[src/rtl/histogram_ctrl.sv]
// Control FSM for the image-histogram stage: clears bins, sequences pixel reads, waits for the
// datapath to drain, then pulses done. Optional bin-clear phase is enabled by HIST_CLEAR_EN.

module histogram_ctrl #(
    parameter int unsigned NUM_BINS   = 256,
    parameter int unsigned BIN_ADDR_W = 8,
    parameter int unsigned NUM_PIXELS = 16384,
    parameter int unsigned PIX_ADDR_W = 14
) (
    input  logic                  clock,
    input  logic                  reset,
    input  logic                  start_histogram,
    input  logic                  input_memory_read_finished,
    input  logic                  all_pixel_written,
    output logic                  input_mem_read_en,
    output logic [PIX_ADDR_W-1:0] input_mem_addr,
    output logic                  hist_clear_en,
    output logic [BIN_ADDR_W-1:0] hist_bin_addr,
    output logic                  busy,
    output logic                  histogram_done
);

    localparam logic [2:0] StIdle      = 3'd0;
`ifdef HIST_CLEAR_EN
    localparam logic [2:0] StClear     = 3'd1;
`endif
    localparam logic [2:0] StRead      = 3'd2;
    localparam logic [2:0] StWaitRead  = 3'd3;
    localparam logic [2:0] StWaitWrite = 3'd4;
    localparam logic [2:0] StDone      = 3'd5;

    localparam logic [PIX_ADDR_W-1:0] PixLast = PIX_ADDR_W'(NUM_PIXELS - 1);

    if (NUM_BINS != (32'd1 << BIN_ADDR_W)) begin : g_bins_chk
        $error("NUM_BINS must equal 2**BIN_ADDR_W");
    end
    if (64'(NUM_PIXELS) > (64'd1 << PIX_ADDR_W)) begin : g_pix_chk
        $error("NUM_PIXELS does not fit in PIX_ADDR_W");
    end

    logic [2:0]            state_q, state_d;
    logic                  start_prev_q;
    logic                  sticky_q, sticky_d;
    logic [PIX_ADDR_W-1:0] pix_cnt_q, pix_cnt_d;
    logic                  start_rise;

    assign start_rise = start_histogram & ~start_prev_q;

`ifdef HIST_CLEAR_EN
    localparam logic [BIN_ADDR_W-1:0] BinLast = BIN_ADDR_W'(NUM_BINS - 1);

    logic [BIN_ADDR_W-1:0] bin_cnt_q, bin_cnt_d;

    always_ff @(posedge clock or negedge reset) begin
        if (!reset) begin
            bin_cnt_q <= '0;
        end else begin
            bin_cnt_q <= bin_cnt_d;
        end
    end
`endif

    always_ff @(posedge clock or negedge reset) begin
        if (!reset) begin
            state_q      <= StIdle;
            start_prev_q <= 1'b0;
            sticky_q     <= 1'b0;
            pix_cnt_q    <= '0;
        end else begin
            state_q      <= state_d;
            start_prev_q <= start_histogram;
            sticky_q     <= sticky_d;
            pix_cnt_q    <= pix_cnt_d;
        end
    end

    always_comb begin
        state_d   = state_q;
        sticky_d  = sticky_q;
        pix_cnt_d = pix_cnt_q;
`ifdef HIST_CLEAR_EN
        bin_cnt_d = bin_cnt_q;
`endif
        case (state_q)
            StIdle: begin
                if (start_rise) begin
`ifdef HIST_CLEAR_EN
                    state_d   = StClear;
                    bin_cnt_d = '0;
`else
                    state_d   = StRead;
                    pix_cnt_d = '0;
`endif
                end
            end
`ifdef HIST_CLEAR_EN
            StClear: begin
                // Early read-finished reports are remembered until the wait phase.
                sticky_d = sticky_q | input_memory_read_finished;
                if (bin_cnt_q == BinLast) begin
                    state_d   = StRead;
                    pix_cnt_d = '0;
                end else begin
                    bin_cnt_d = bin_cnt_q + BIN_ADDR_W'(1);
                end
            end
`endif
            StRead: begin
                sticky_d = sticky_q | input_memory_read_finished;
                if (pix_cnt_q == PixLast) begin
                    state_d = StWaitRead;
                end else begin
                    pix_cnt_d = pix_cnt_q + PIX_ADDR_W'(1);
                end
            end
            StWaitRead: begin
                if (input_memory_read_finished || sticky_q) begin
                    if (all_pixel_written) begin
                        state_d  = StDone;
                        sticky_d = 1'b0;
                    end else begin
                        state_d = StWaitWrite;
                    end
                end
            end
            StWaitWrite: begin
                if (all_pixel_written) begin
                    state_d  = StDone;
                    sticky_d = 1'b0;
                end
            end
            StDone: begin
                state_d = StIdle;
            end
            default: begin
                state_d = StIdle;
            end
        endcase
    end

    // Outputs decode registered state only; addresses read as zero outside their phase.
    assign busy              = (state_q != StIdle);
    assign histogram_done    = (state_q == StDone);
    assign input_mem_read_en = (state_q == StRead);
    assign input_mem_addr    = {PIX_ADDR_W{input_mem_read_en}} & pix_cnt_q;

`ifdef HIST_CLEAR_EN
    assign hist_clear_en = (state_q == StClear);
    assign hist_bin_addr = {BIN_ADDR_W{hist_clear_en}} & bin_cnt_q;
`else
    assign hist_clear_en = 1'b0;
    assign hist_bin_addr = '0;
`endif

endmodule

[config.mk]
export PLATFORM = ihp-sg13g2
export DESIGN_NAME = histogram_ctrl
export DESIGN_NICKNAME = d
export VERILOG_FILES = /design/src/rtl/histogram_ctrl.sv
export SDC_FILE = /design/constraint.sdc
export NUM_CORES = 1
export LEC_CHECK = 0
export BUFFER_PORTS_ARGS = -buffer_cell sg13g2_buf_4
export CAP_MARGIN = 40
export CORE_AREA = 18 18 91 94
export DETAILED_ROUTE_END_ITERATION = 16
export DIE_AREA = 0 0 109 112
export GPL_TIMING_DRIVEN = 0
export PLACE_DENSITY = 0.77
export SLEW_MARGIN = 20
export SYNTH_ARGS = -nofsm -noshare
export SYNTH_HDL_FRONTEND = slang
export SYNTH_SLANG_ARGS = --single-unit
[constraint.sdc]
create_clock -name clock -period 0.9 [get_ports clock]
set_input_delay 0.045 -clock clock [delete_from_list [all_inputs] [get_ports clock]]
set_output_delay 0.045 -clock clock [all_outputs]
set_load 0.005 [all_outputs]
# == Word-level counts from Yosys, hierarchy flattened ==
# Cells that the tools add are included.
# classes
n_addsub,1
eq_ne,10
n_mux,12
n_bitwise,4
n_reduce_logical,8
# op_table
operator,count
$mux 14,2
$pmux 14 s2,1
$add 14x1->14 const B,1
$and 14x14->14,1
$eq 14x14->1 const B,1
$mux 3,4
$pmux 3 s4,1
$ne 2x2->1 const B,4
$eq 3x2->1 const B,2
$eq 3x3->1 const B,2
$reduce_bool 3->1,2
$reduce_and 4->1,1
$logic_not 3->1,1
$mux 1,3
$pmux 1 s3,1
$reduce_and 3->1,1
$ne 2x1->1 const B,1
$reduce_and 2->1,1
$reduce_bool 2->1,1
$and 1x1->1,1
$logic_or 1x1->1,1
$not 1->1,1
$or 1x1->1,1
# totals
register_bits,19
in_bits,5
out_inout_bits,26
wordCells,39

# == Logic depth before layout (Yosys ltp) ==
# Gate-level depths: netlist of run 1.
# depth
ltp_word,4
depth_mapped,7
depth_no_buf,5

# == Worst setup path after synthesis of run 1 ==
# OpenSTA, ideal clock, no wires.
# synth_timing
kind,reg2reg
startpoint,reg state_q[1]
endpoint,reg pix_cnt_q[1]
setup_time_ns,0.126
t_arrival_ns,0.874
required_time_ns,0.774
slack_ns,-0.100
stages_incl_launch_ff,7
path_buffers,2
period_less_slack_ns,1.000
path_cell_list,dfrbpq_1 > nor2b_2 > buf_8 > nand2_2 > o21ai_1 > buf_8 > a22oi_1
# synth_between
elab_chain_len,3
word_cells_on_any_way,7
cone_classes,eq/ne: 3; mux: 1; reduce/logical: 3
# synth_rtl
element,line_no,rtl
start: declaration,41,"logic [2:0] state_q, state_d;"
start signal: assignment,65,state_q <= StIdle;
start signal: assignment,70,state_q <= state_d;
$eq 3x2->1 or $logic_not 3->1 (tied branches),84,case (state_q)
$ne 2x2->1 (no source line) or $reduce_bool 2->1 (tied branches),n/a,
$reduce_and 3->1 (no source line),n/a,
end signal: assignment,73,pix_cnt_q <= pix_cnt_d;
end: declaration,44,"logic [PIX_ADDR_W-1:0] pix_cnt_q, pix_cnt_d;"
# Several ways; a longest one is shown, not always the timed one.
# A chain may end at the register's enable or synchronous reset.

# == Final worst setup path of run 1 ==
# layout_timing
startpoint,reg pix_cnt_q[0]
endpoint,reg pix_cnt_q[0]
# layout_between
elab_chain_len,3
word_cells_on_any_way,6
cone_classes,add/sub: 1; eq/ne: 2; mux: 2; reduce/logical: 1
# layout_rtl
element,line_no
$add 14x1->14 or $eq 14x14->1 (tied branches),"113, 110"
$mux 14 or $ne 2x2->1 (tied branches),n/a
$pmux 14 s2 or $reduce_and 3->1 (tied branches),n/a
# Several ways; a longest one is shown, not always the timed one. The select of a mux whose other input is x is not followed.

==> flow_metrics.py, run 1 <==
metrics = {
    "outcome": {
        "status": "finished with violations",
        "violations": "negative setup slack",
    },
    "min_path": {
        "hold_path.class": "primary input to flip-flop",
        "hold_depth": 3,
        "hold_start": "input_memory_read_finished",
    },
    "critical_path": {
        "cp.arrival_ns": 1.27,
        "crit_start": "pix_cnt_q[0]",
        "startpoint_type": "flip-flop",
        "slowest_stage": "nor4_2",
        "crit_chain": "buf_2 > nand4_1 > nor4_2 > o21ai_1 > buf_8 > buf_16 > o21ai_1",
        "critPathMaxStageDelay_ns": 0.20,
        "r2r_start": "pix_cnt_q[0]",
        "critical_path.endpoint_type": "flip-flop",
        "crit_path_max_fanout": 8,
        "crit_required_ns": 0.96,
        "ff2ff_path_depth": 7,
        "critPathKind": "flip-flop to flip-flop",
        "path_common_cell": "o21ai_1",
    },
    "global_route": {
        "gr-total-overflow": 0,
        "grt_pass1_wl_um": 9720,
        "grt_max_degree": 9,
        "grtUsageTotal_pct": 7.10,
        "grt_pass1_vias": 1532,
        "antenna_found_initial": 0,
    },
    "yosys": {
        "synth-seq-cells": 19,
        "avgSynthCellArea_um2": 13.9,
        "ys_seq_area_share_pct": 41.0,
        "ys_top_cells_by_count": "inv_1, nand3_1, dfrbpq_1, o21ai_1, buf_1",
        "netlist_area_mm2": 0.00227,
        "synth_cells": 163,
        "yosysTopAreaCell": "dfrbpq_1",
        "ys.flop_type": "dfrbpq_1",
        "yosys.area.top_type_share_pct": 41.0,
        "synth.most_common_cell": "inv_1",
        "synthTopCellsByArea": "dfrbpq_1, nand3_1, inv_1",
        "yosysWarnings": 1,
        "ys_types": 27,
    },
    "placed_design": {
        "hpwl_um": 3500,
        "gp_congestion": 0.486,
        "port_buffers": 21,
        "placed_cells": 203,
    },
    "route": {
        "ant_nets": 0,
        "first_pass_iters": 4,
        "routed_wirelength_um": 6250,
        "dr_wl_metal3_um": 2460,
        "vias_per_cell": 5.86,
        "metal4WireLength_um": 561,
        "vias": 1513,
        "drt-metal2-wl_um": 3220,
        "drtIter0Drc": 111,
        "post-route-drc-count": 0,
        "wl_per_cell_um": 24.2,
    },
    "floorplan": {
        "die_w_um": 109,
        "initial_utilization_pct": 43.6,
        "tap_cells": 0,
        "design.portCount": 31,
        "fp.dieH_um": 112,
        "core_mm2": 0.00521,
        "rows": 19,
        "die_area_mm2": 0.0122,
    },
    "power": {
        "p_per_area_mw_per_mm2": 1160,
        "power_mw": 4.29,
        "leakagePower_nw": 133,
        "vdd_drop_max_v": 0.00812,
    },
    "sta": {
        "holdWs_ns": 0.0592,
        "clock_skew_ns": 0.00522,
        "rsz0062_at_grt": "true",
        "final_max_slew_viol_count": 0,
        "layout_setup_ws_ns": -0.306,
        "slew-limit-headroom_pct": 89.9,
        "final.min_clock_period_ns": 1.21,
        "post-route-period-util_pct": 134,
        "setup_viol": 30,
        "drv_fanout": 0,
        "hold_violations": 0,
        "max_slew.worst_pin.slew_ns": 0.253,
        "clock.fmax_mhz": 829,
    },
    "final_layout": {
        "stdcell_count": 258,
        "nets": 262,
        "layout-drive-gt1-share_pct": 30.6,
        "fill_cells": 226,
        "area_growth_pct": 62.7,
        "diodes": 0,
    },
    "flow_run": {
        "maxCapViolations": 0,
    },
    "clock_network": {
        "clock-root-buffer": "buf_4",
        "clock_latency_ns": 0.19,
        "clkTransAtPathRegs_ns": 0.04,
        "cts_buffer_depth": 2,
        "numCtsBuffers": 5,
        "htreeDepth": 2,
        "cts_tree": "done",
        "clock-sinks": 19,
    },
}
per-layer routing:
metal | track usage [%] | share of wire, % | vias to the layer above
Metal1 | - | - | 744
Metal2 | 18.8 | 52 | 674
Metal3 | 9.91 | 39 | 93
Metal4 | 1.25 | 9.0 | 2
Metal5 | 0 | 0.032 | -
state kept, by name (all words and copies together), names as in the netlist:
name,flops
state_q,3
sticky_q,1
start_prev_q,1
pix_cnt_q,14
cell usage in the layout (no fill, tap or decap), drive strengths merged:
master       Yosys  final
inv             27     28
a221oi           1      1
a22oi            1      1
or2              1      1
buf             16    101
nor2b            2      2
or4              1      1
nor2             8      8
nor4             4      4
nand3b           3      3
a21oi            3      3
nand2           11     11
nand2b           1      1
tielo            1      9
mux2             7      7
nor3             7      7
and2             3      3
dlygate4sd3      0      1
nand4            8      8
nand3           21     21
o21ai           16     16
dfrbpq          19     19
a21o             2      2
final timing paths:
check	to	slack, ns
max	pix_cnt_q[0]	-0.31
min	sticky_q	0.06
max reg2reg	pix_cnt_q[0]	-0.31
min reg2reg	sticky_q	0.32
max in group asynchronous	pix_cnt_q[10]	0.40
min in group asynchronous	state_q[0]	0.17
cell families (layout without fill, tap and decap cells):
group / Yosys count / after routing / synth area share [%]
compound gates: 23 / 23 / 9.83
simple gates: 70 / 70 / 29.4
buf+inv: 43 / 130 / 13.8
mux: 7 / 7 / 5.60
other cells: 1 / 9 / 0.320
flops: 19 / 19 / 41.0
critical path, delay by kind of cell (launching register included):
| family | cells | cell delay (ns) |
|---|---|---|
| AND/OR/NAND/NOR | 2 | 0.36 |
| buffers and inverters | 3 | 0.27 |
| AO/OA/AOI/OAI | 2 | 0.24 |
| flip-flops | 1 | 0.19 |
repair_timing:
item / 4_1_cts / 5_1_grt
pin swaps: 22 / 13
endpoints found under the setup margin: 34 / 33
resized for setup: 67 / 21
hold buffers: 1 / 0
setup buffers: 50 / 9
cloned: 0 / 0
endpoints found under the hold margin: 1 / 0
power breakdown:
group,internal [mW],total [mW],switching [mW]
clock network,0.232,0.435,0.203
registers,1.51,1.66,0.152
logic,1.27,2.20,0.930
through the flow:
stage	setup WS, ns	utilization [%]	area (µm²)	TNS [ns]
after floorplan	-0.0659	-	2330	-0.673
after global placement	-0.264	50.6	2640	-3.16
after detailed placement	-0.685	52.2	2720	-10.40
after CTS	-0.201	68.5	3570	-3.87
after global routing	-0.382	70.9	3690	-7.79
final	-0.306	70.9	3690	-5.84
final cells by class:
cell class	count	area, µm²	area share [%]
Inverter	27	174	4.72
Timing Repair Buffer	81	1180	31.9
Clock inverter	1	5.44	0.147
Clock buffer	7	87.1	2.36
Tie cell	9	65.3	1.77
Buffer	14	152	4.13
Sequential cell	19	947	25.7
Multi-Input combinational cell	100	1080	29.3
Note: power is estimated with default switching activity, not from simulation.
==> run 2: changes to the inputs <==
--- a/config.mk
+++ b/config.mk
@@ -12,6 +12,7 @@
 export DIE_AREA = 0 0 109 112
 export GPL_TIMING_DRIVEN = 0
 export PLACE_DENSITY = 0.77
+export SKIP_CTS_REPAIR_TIMING = 1
 export SLEW_MARGIN = 20
 export SYNTH_ARGS = -nofsm -noshare
 export SYNTH_HDL_FRONTEND = slang
==> run 2 against run 1 <==
Against the previous run: the flow still finishes with violations (negative setup slack); sequential power about the same; first-iteration DRC count decreased by 21%; combinational power decreased by 19%; flip-flop and latch count is the same; critical endpoint is now pix_cnt_q[4]; largest cell class unchanged.
==> flow_metrics.py, run 2 (synthesized netlist as in run 1, its figures left out) <==
metrics = {
    "power": {
        "power_mw": 3.88,
        "swShare_pct": 29.8,
        "p_per_area_mw_per_mm2": 1090,
        "p_int_mw": 2.73,
        "p_seq_share_pct": 42.8,
        "pwr-share-comb_pct": 46.0,
        "switching_power_mw": 1.16,
        "leakagePower_nw": 137,
        "clockPowerShare_pct": 11.1,
        "vdd_drop_max_v": 0.00824,
    },
    "sta": {
        "clock.fmax_mhz": 864,
        "max_slew.worst_pin.slew_ns": 0.245,
        "final.min_clock_period_ns": 1.16,
        "final_max_slew_viol_count": 0,
        "rsz0062_at_grt": "true",
        "hold_violations": 0,
        "clock_skew_ns": 0.00257,
        "slew-limit-headroom_pct": 90.2,
        "drv_fanout": 0,
        "layout_setup_ws_ns": -0.257,
        "setup_viol": 32,
        "post-route-period-util_pct": 129,
    },
    "clock_network": {
        "cts_tree": "done",
        "clock-root-buffer": "buf_4",
        "clock-sinks": 19,
        "numCtsBuffers": 5,
        "htreeDepth": 2,
        "cts_buffer_depth": 2,
        "clkTransAtPathRegs_ns": 0.04,
        "clock_latency_ns": 0.19,
    },
    "route": {
        "vias_per_cell": 5.77,
        "drtIter0Drc": 88,
        "post-route-drc-count": 0,
        "wl_per_cell_um": 22.1,
        "first_pass_iters": 4,
        "ant_nets": 0,
        "routed_wirelength_um": 5570,
        "vias": 1453,
    },
    "global_route": {
        "grtUsageTotal_pct": 5.54,
        "grt_pass1_vias": 1263,
        "grt_max_degree": 9,
        "grt_pass1_wl_um": 7630,
        "gr-total-overflow": 0,
        "antenna_found_initial": 0,
    },
    "final_layout": {
        "multiInputGateArea_mm2": 0.00107,
        "fill_cells": 248,
        "final_cell_mix": "buf_1, inv_1, buf_4",
        "largest_reg_flops": 14,
        "top_regs": "pix_cnt_q x14, state_q x3",
        "area_growth_pct": 56.4,
        "register_area_um2": 947,
        "mostFrequentLayoutCell": "buf_1",
        "layout-drive-gt1-share_pct": 27.8,
        "nets": 256,
        "largest_register": "pix_cnt_q",
        "final_util_pct": 68.2,
        "diodes": 0,
    },
    "critical_path": {
        "cp.arrival_ns": 1.22,
        "crit_path_max_fanout": 8,
        "r2r_start": "state_q[1]",
        "critical_path.endpoint_type": "flip-flop",
        "critPathKind": "flip-flop to flip-flop",
        "startpoint_type": "flip-flop",
        "crit_required_ns": 0.97,
        "r2r_setup_slack_ns": -0.26,
        "r2r-end": "pix_cnt_q[4]",
        "ff2ff_path_depth": 7,
    },
    "min_path": {
        "hold_path.class": "primary input to flip-flop",
        "whs_endpoint": "sticky_q",
        "hold_start": "input_memory_read_finished",
        "hold_depth": 3,
    },
    "outcome": {
        "violations": "negative setup slack",
        "status": "finished with violations",
    },
    "placed_design": {
        "port_buffers": 21,
        "hpwl_um": 3500,
        "gp_congestion": 0.486,
        "dpl_worst_slack_ns": -0.685,
    },
    "floorplan": {
        "initial_utilization_pct": 43.6,
        "core_mm2": 0.00521,
        "rows": 19,
        "fp.dieH_um": 112,
        "design.portCount": 31,
        "die_w_um": 109,
        "tap_cells": 0,
        "die_area_mm2": 0.0122,
    },
    "flow_run": {
        "maxCapViolations": 0,
    },
}
[run 2: changes by cell type in the layout (fill, tap and decap cells not counted), sizes merged]
cell and change:
buf -6
[run 2: worst max-delay path by stage]
stage | from | to | slack [ns] | cells after the start
floorplan | state_q[1] | pix_cnt_q[4] | -0.07 | 6
global placement | pix_cnt_q[7] | pix_cnt_q[10] | -0.26 | 5
detailed placement | state_q[1] | pix_cnt_q[11] | -0.68 | 8
CTS | state_q[1] | pix_cnt_q[5] | -0.69 | 8
global route | state_q[1] | pix_cnt_q[3] | -0.33 | 7
finish | state_q[1] | pix_cnt_q[4] | -0.26 | 7
[run 2: final cells by class]
type | instances | area share (%)
plain buffers | 13 | 4.70
clock buffers | 7 | 2.45
clock inverters | 1 | 0.153
inverters | 27 | 4.75
multi-input cells | 100 | 30.1
flip-flops and latches | 19 | 26.7
tie cells | 9 | 1.84
repair buffers | 76 | 29.3
[run 2: layer usage]
metal	track usage (%)	vias to the layer above	wire length, µm
Metal3	8.29	74	2230
Metal1	-	733	-
Metal2	14.8	646	2960
Metal4	0	0	380
Metal5	0	-	0
[run 2: stage by stage]
step	TNS [ns]	hold slack, ns	std cells	instance area, µm²
floorplan	-0.673	0.0772	171	2330
global placement	-3.16	0.140	192	2640
detailed placement	-10.40	0.141	203	2720
CTS	-14.13	-0.0578	211	2810
global route	-7.02	0.0785	252	3550
finish	-5.11	0.0697	252	3550
[run 2: power groups by stage]
stage | clock network (mW) | logic, mW | registers, mW
finish | 0.433 | 1.79 | 1.66
global route | 0.481 | 1.96 | 1.68
CTS | 0.437 | 1.23 | 1.67
detailed placement | 0 | 1.23 | 1.69
global placement | 0 | 1.17 | 1.68
floorplan | 0 | 0.723 | 1.63
[run 2: critical path, cell delays in order, from the launching register on]
cell	delay (ns)
dfrbpq_2	0.20
nor2b_2	0.15
buf_8	0.10
nand2_2	0.12
o21ai_1	0.20
buf_8	0.13
buf_16	0.07
o21ai_1	0.05
==> run 3: changes to the inputs <==
--- a/config.mk
+++ b/config.mk
@@ -7,11 +7,13 @@
 export LEC_CHECK = 0
 export BUFFER_PORTS_ARGS = -buffer_cell sg13g2_buf_4
 export CAP_MARGIN = 40
-export CORE_AREA = 18 18 91 94
+export CELL_PAD_IN_SITES_DETAIL_PLACEMENT = 0
+export CELL_PAD_IN_SITES_GLOBAL_PLACEMENT = 1
+export CORE_AREA = 18 18 97 100
 export DETAILED_ROUTE_END_ITERATION = 16
-export DIE_AREA = 0 0 109 112
+export DIE_AREA = 0 0 115 118
 export GPL_TIMING_DRIVEN = 0
-export PLACE_DENSITY = 0.77
+export PLACE_DENSITY = 0.83
 export SKIP_CTS_REPAIR_TIMING = 1
 export SLEW_MARGIN = 20
 export SYNTH_ARGS = -nofsm -noshare
==> run 3 against run 2 <==
Against the previous run: the flow still finishes with violations (negative setup slack); routed wire length down 5.0%; combinational power down 7%; sequential power about the same; flip-flop and latch count unchanged; critical path depth up 1; critical endpoint is now pix_cnt_q[11]; sequential share of layout area up 2.1 points; cell count down 3.6%; largest cell class is now multi-input combinational cells; hold slack better by 0.0013 ns; die area up 11%; fmax up 1.9%.
==> flow_metrics.py, run 3 (synthesized netlist as in run 1, its figures left out) <==
metrics = {
    "outcome": {
        "status": "finished with violations",
        "violations": "negative setup slack",
    },
    "route": {
        "vias": 1348,
        "top_layer": "Metal4",
        "vias_per_cell": 5.55,
        "first_pass_iters": 4,
        "wl_per_cell_um": 21.8,
        "routed_wirelength_um": 5300,
        "drt-metal2-wl_um": 2950,
        "dr_wl_metal3_um": 2200,
        "post-route-drc-count": 0,
        "drtIter0Drc": 47,
        "metal4WireLength_um": 139,
        "ant_nets": 0,
    },
    "floorplan": {
        "fp.dieH_um": 118,
        "initial_utilization_pct": 36.3,
        "die_area_mm2": 0.0136,
        "design.portCount": 31,
        "rows": 21,
        "core_mm2": 0.00625,
        "tap_cells": 0,
        "die_w_um": 115,
    },
    "min_path": {
        "hold_path.class": "primary input to flip-flop",
    },
    "final_layout": {
        "fin_area_mm2": 0.00331,
        "diodes": 0,
        "area_growth_pct": 45.8,
        "layout-drive-gt1-share_pct": 28.0,
        "largest_register": "pix_cnt_q",
        "mostFrequentLayoutCell": "buf_1",
        "final_cell_mix": "buf_1, buf_4, inv_1",
        "nets": 247,
        "largest_reg_flops": 14,
        "final_util_pct": 53.0,
        "top_regs": "pix_cnt_q x14, state_q x3",
    },
    "sta": {
        "layout_setup_ws_ns": -0.236,
        "final_max_slew_viol_count": 0,
        "max_slew.worst_pin.slew_ns": 0.235,
        "clock_skew_ns": 0.0114,
        "holdWs_ns": 0.0710,
        "setup_viol": 31,
        "clock.fmax_mhz": 881,
        "hold_violations": 0,
        "final.min_clock_period_ns": 1.14,
        "rsz0062_at_grt": "true",
        "post-route-period-util_pct": 126,
        "drv_fanout": 0,
        "slew-limit-headroom_pct": 90.6,
    },
    "clock_network": {
        "htreeDepth": 2,
        "clock-sinks": 19,
        "clkTransAtPathRegs_ns": 0.04,
        "clock-root-buffer": "buf_4",
        "numCtsBuffers": 5,
        "cts_buffer_depth": 2,
        "cts_tree": "done",
        "clock_latency_ns": 0.19,
    },
    "power": {
        "p_per_area_mw_per_mm2": 1140,
        "leakagePower_nw": 205,
        "vdd_drop_max_v": 0.0103,
    },
    "critical_path": {
        "crit_path_max_fanout": 8,
        "critPathKind": "flip-flop to flip-flop",
        "cp.arrival_ns": 1.21,
        "critical_path.endpoint_type": "flip-flop",
        "startpoint_type": "flip-flop",
        "crit_required_ns": 0.97,
    },
    "global_route": {
        "gr-total-overflow": 0,
        "grtUsageTotal_pct": 4.94,
        "grt_max_degree": 9,
        "antenna_found_initial": 0,
        "grt_pass1_vias": 1262,
        "grt_pass1_wl_um": 7590,
    },
    "placed_design": {
        "gp_congestion": 0.488,
        "port_buffers": 21,
        "hpwl_um": 3580,
        "dpl-instance-area_mm2": 0.00272,
    },
    "flow_run": {
        "maxCapViolations": 0,
    },
}
==> run 3: changes by cell type in the layout (fill, tap and decap cells not counted), moves of 2 or more <==
cell,change
inv_2,+2
nor2_2,-4
buf_8,-2
buf_1,-7
nor2_1,+4
dfrbpq_1,-2
dfrbpq_2,+2
buf_4,+2
buf_2,+2
buf_16,-4
==> run 3: metal layers <==
layer   track usage [%]  vias up
Metal1                -      713
Metal2             11.7      604
Metal3             8.33       31
Metal4                0        0
Metal5                0        -
==> run 3: worst paths after layout <==
check | from | endpoint | slack (ns) | depth (start not counted)
min in group asynchronous | reset | state_q[0] | 0.18 | 2
max in group asynchronous | reset | start_prev_q | 0.41 | 3
hold reg to reg | pix_cnt_q[12] | pix_cnt_q[13] | 0.33 | 2
setup / recovery | state_q[1] | pix_cnt_q[11] | -0.24 | 8
hold / removal | input_memory_read_finished | sticky_q | 0.07 | 3
setup reg to reg | state_q[1] | pix_cnt_q[11] | -0.24 | 8
==> run 3: cell type report <==
type | count | area (µm²)
Timing Repair Buffer | 66 | 840
Sequential cell | 19 | 951
Buffer | 14 | 136
Fill cell | 378 | 2940
Multi-Input combinational cell | 100 | 1070
Tie cell | 9 | 65.3
Inverter | 27 | 160
Clock inverter | 1 | 5.44
Clock buffer | 7 | 87.1
==> run 3: stage by stage <==
| step | TNS, ns | instances | setup WS (ns) | power [mW] |
|---|---|---|---|---|
| floorplan | -0.673 | 171 | -0.0659 | 2.36 |
| global placement | -3.16 | 192 | -0.251 | 2.87 |
| detailed placement | -10.22 | 203 | -0.656 | 2.92 |
| CTS | -13.84 | 211 | -0.665 | 3.36 |
| global route | -6.71 | 243 | -0.286 | 4.02 |
| finish | -4.76 | 243 | -0.236 | 3.79 |
==> run 3: worst max-delay path, stage by stage, from the launching register on <==
cell and delay (ns):
dfrbpq_2 0.20, buf_1 0.08, buf_1 0.07, nor3_2 0.08
nand3b_1 0.20, o21ai_1 0.13, buf_8 0.12, buf_16 0.07
o21ai_1 0.06
==> run 3: where the power goes <==
| part | internal, mW | switching, mW |
|---|---|---|
| Clock | 0.233 | 0.215 |
| Sequential | 1.51 | 0.163 |
| Combinational | 0.926 | 0.740 |
| Total | 2.67 | 1.12 |
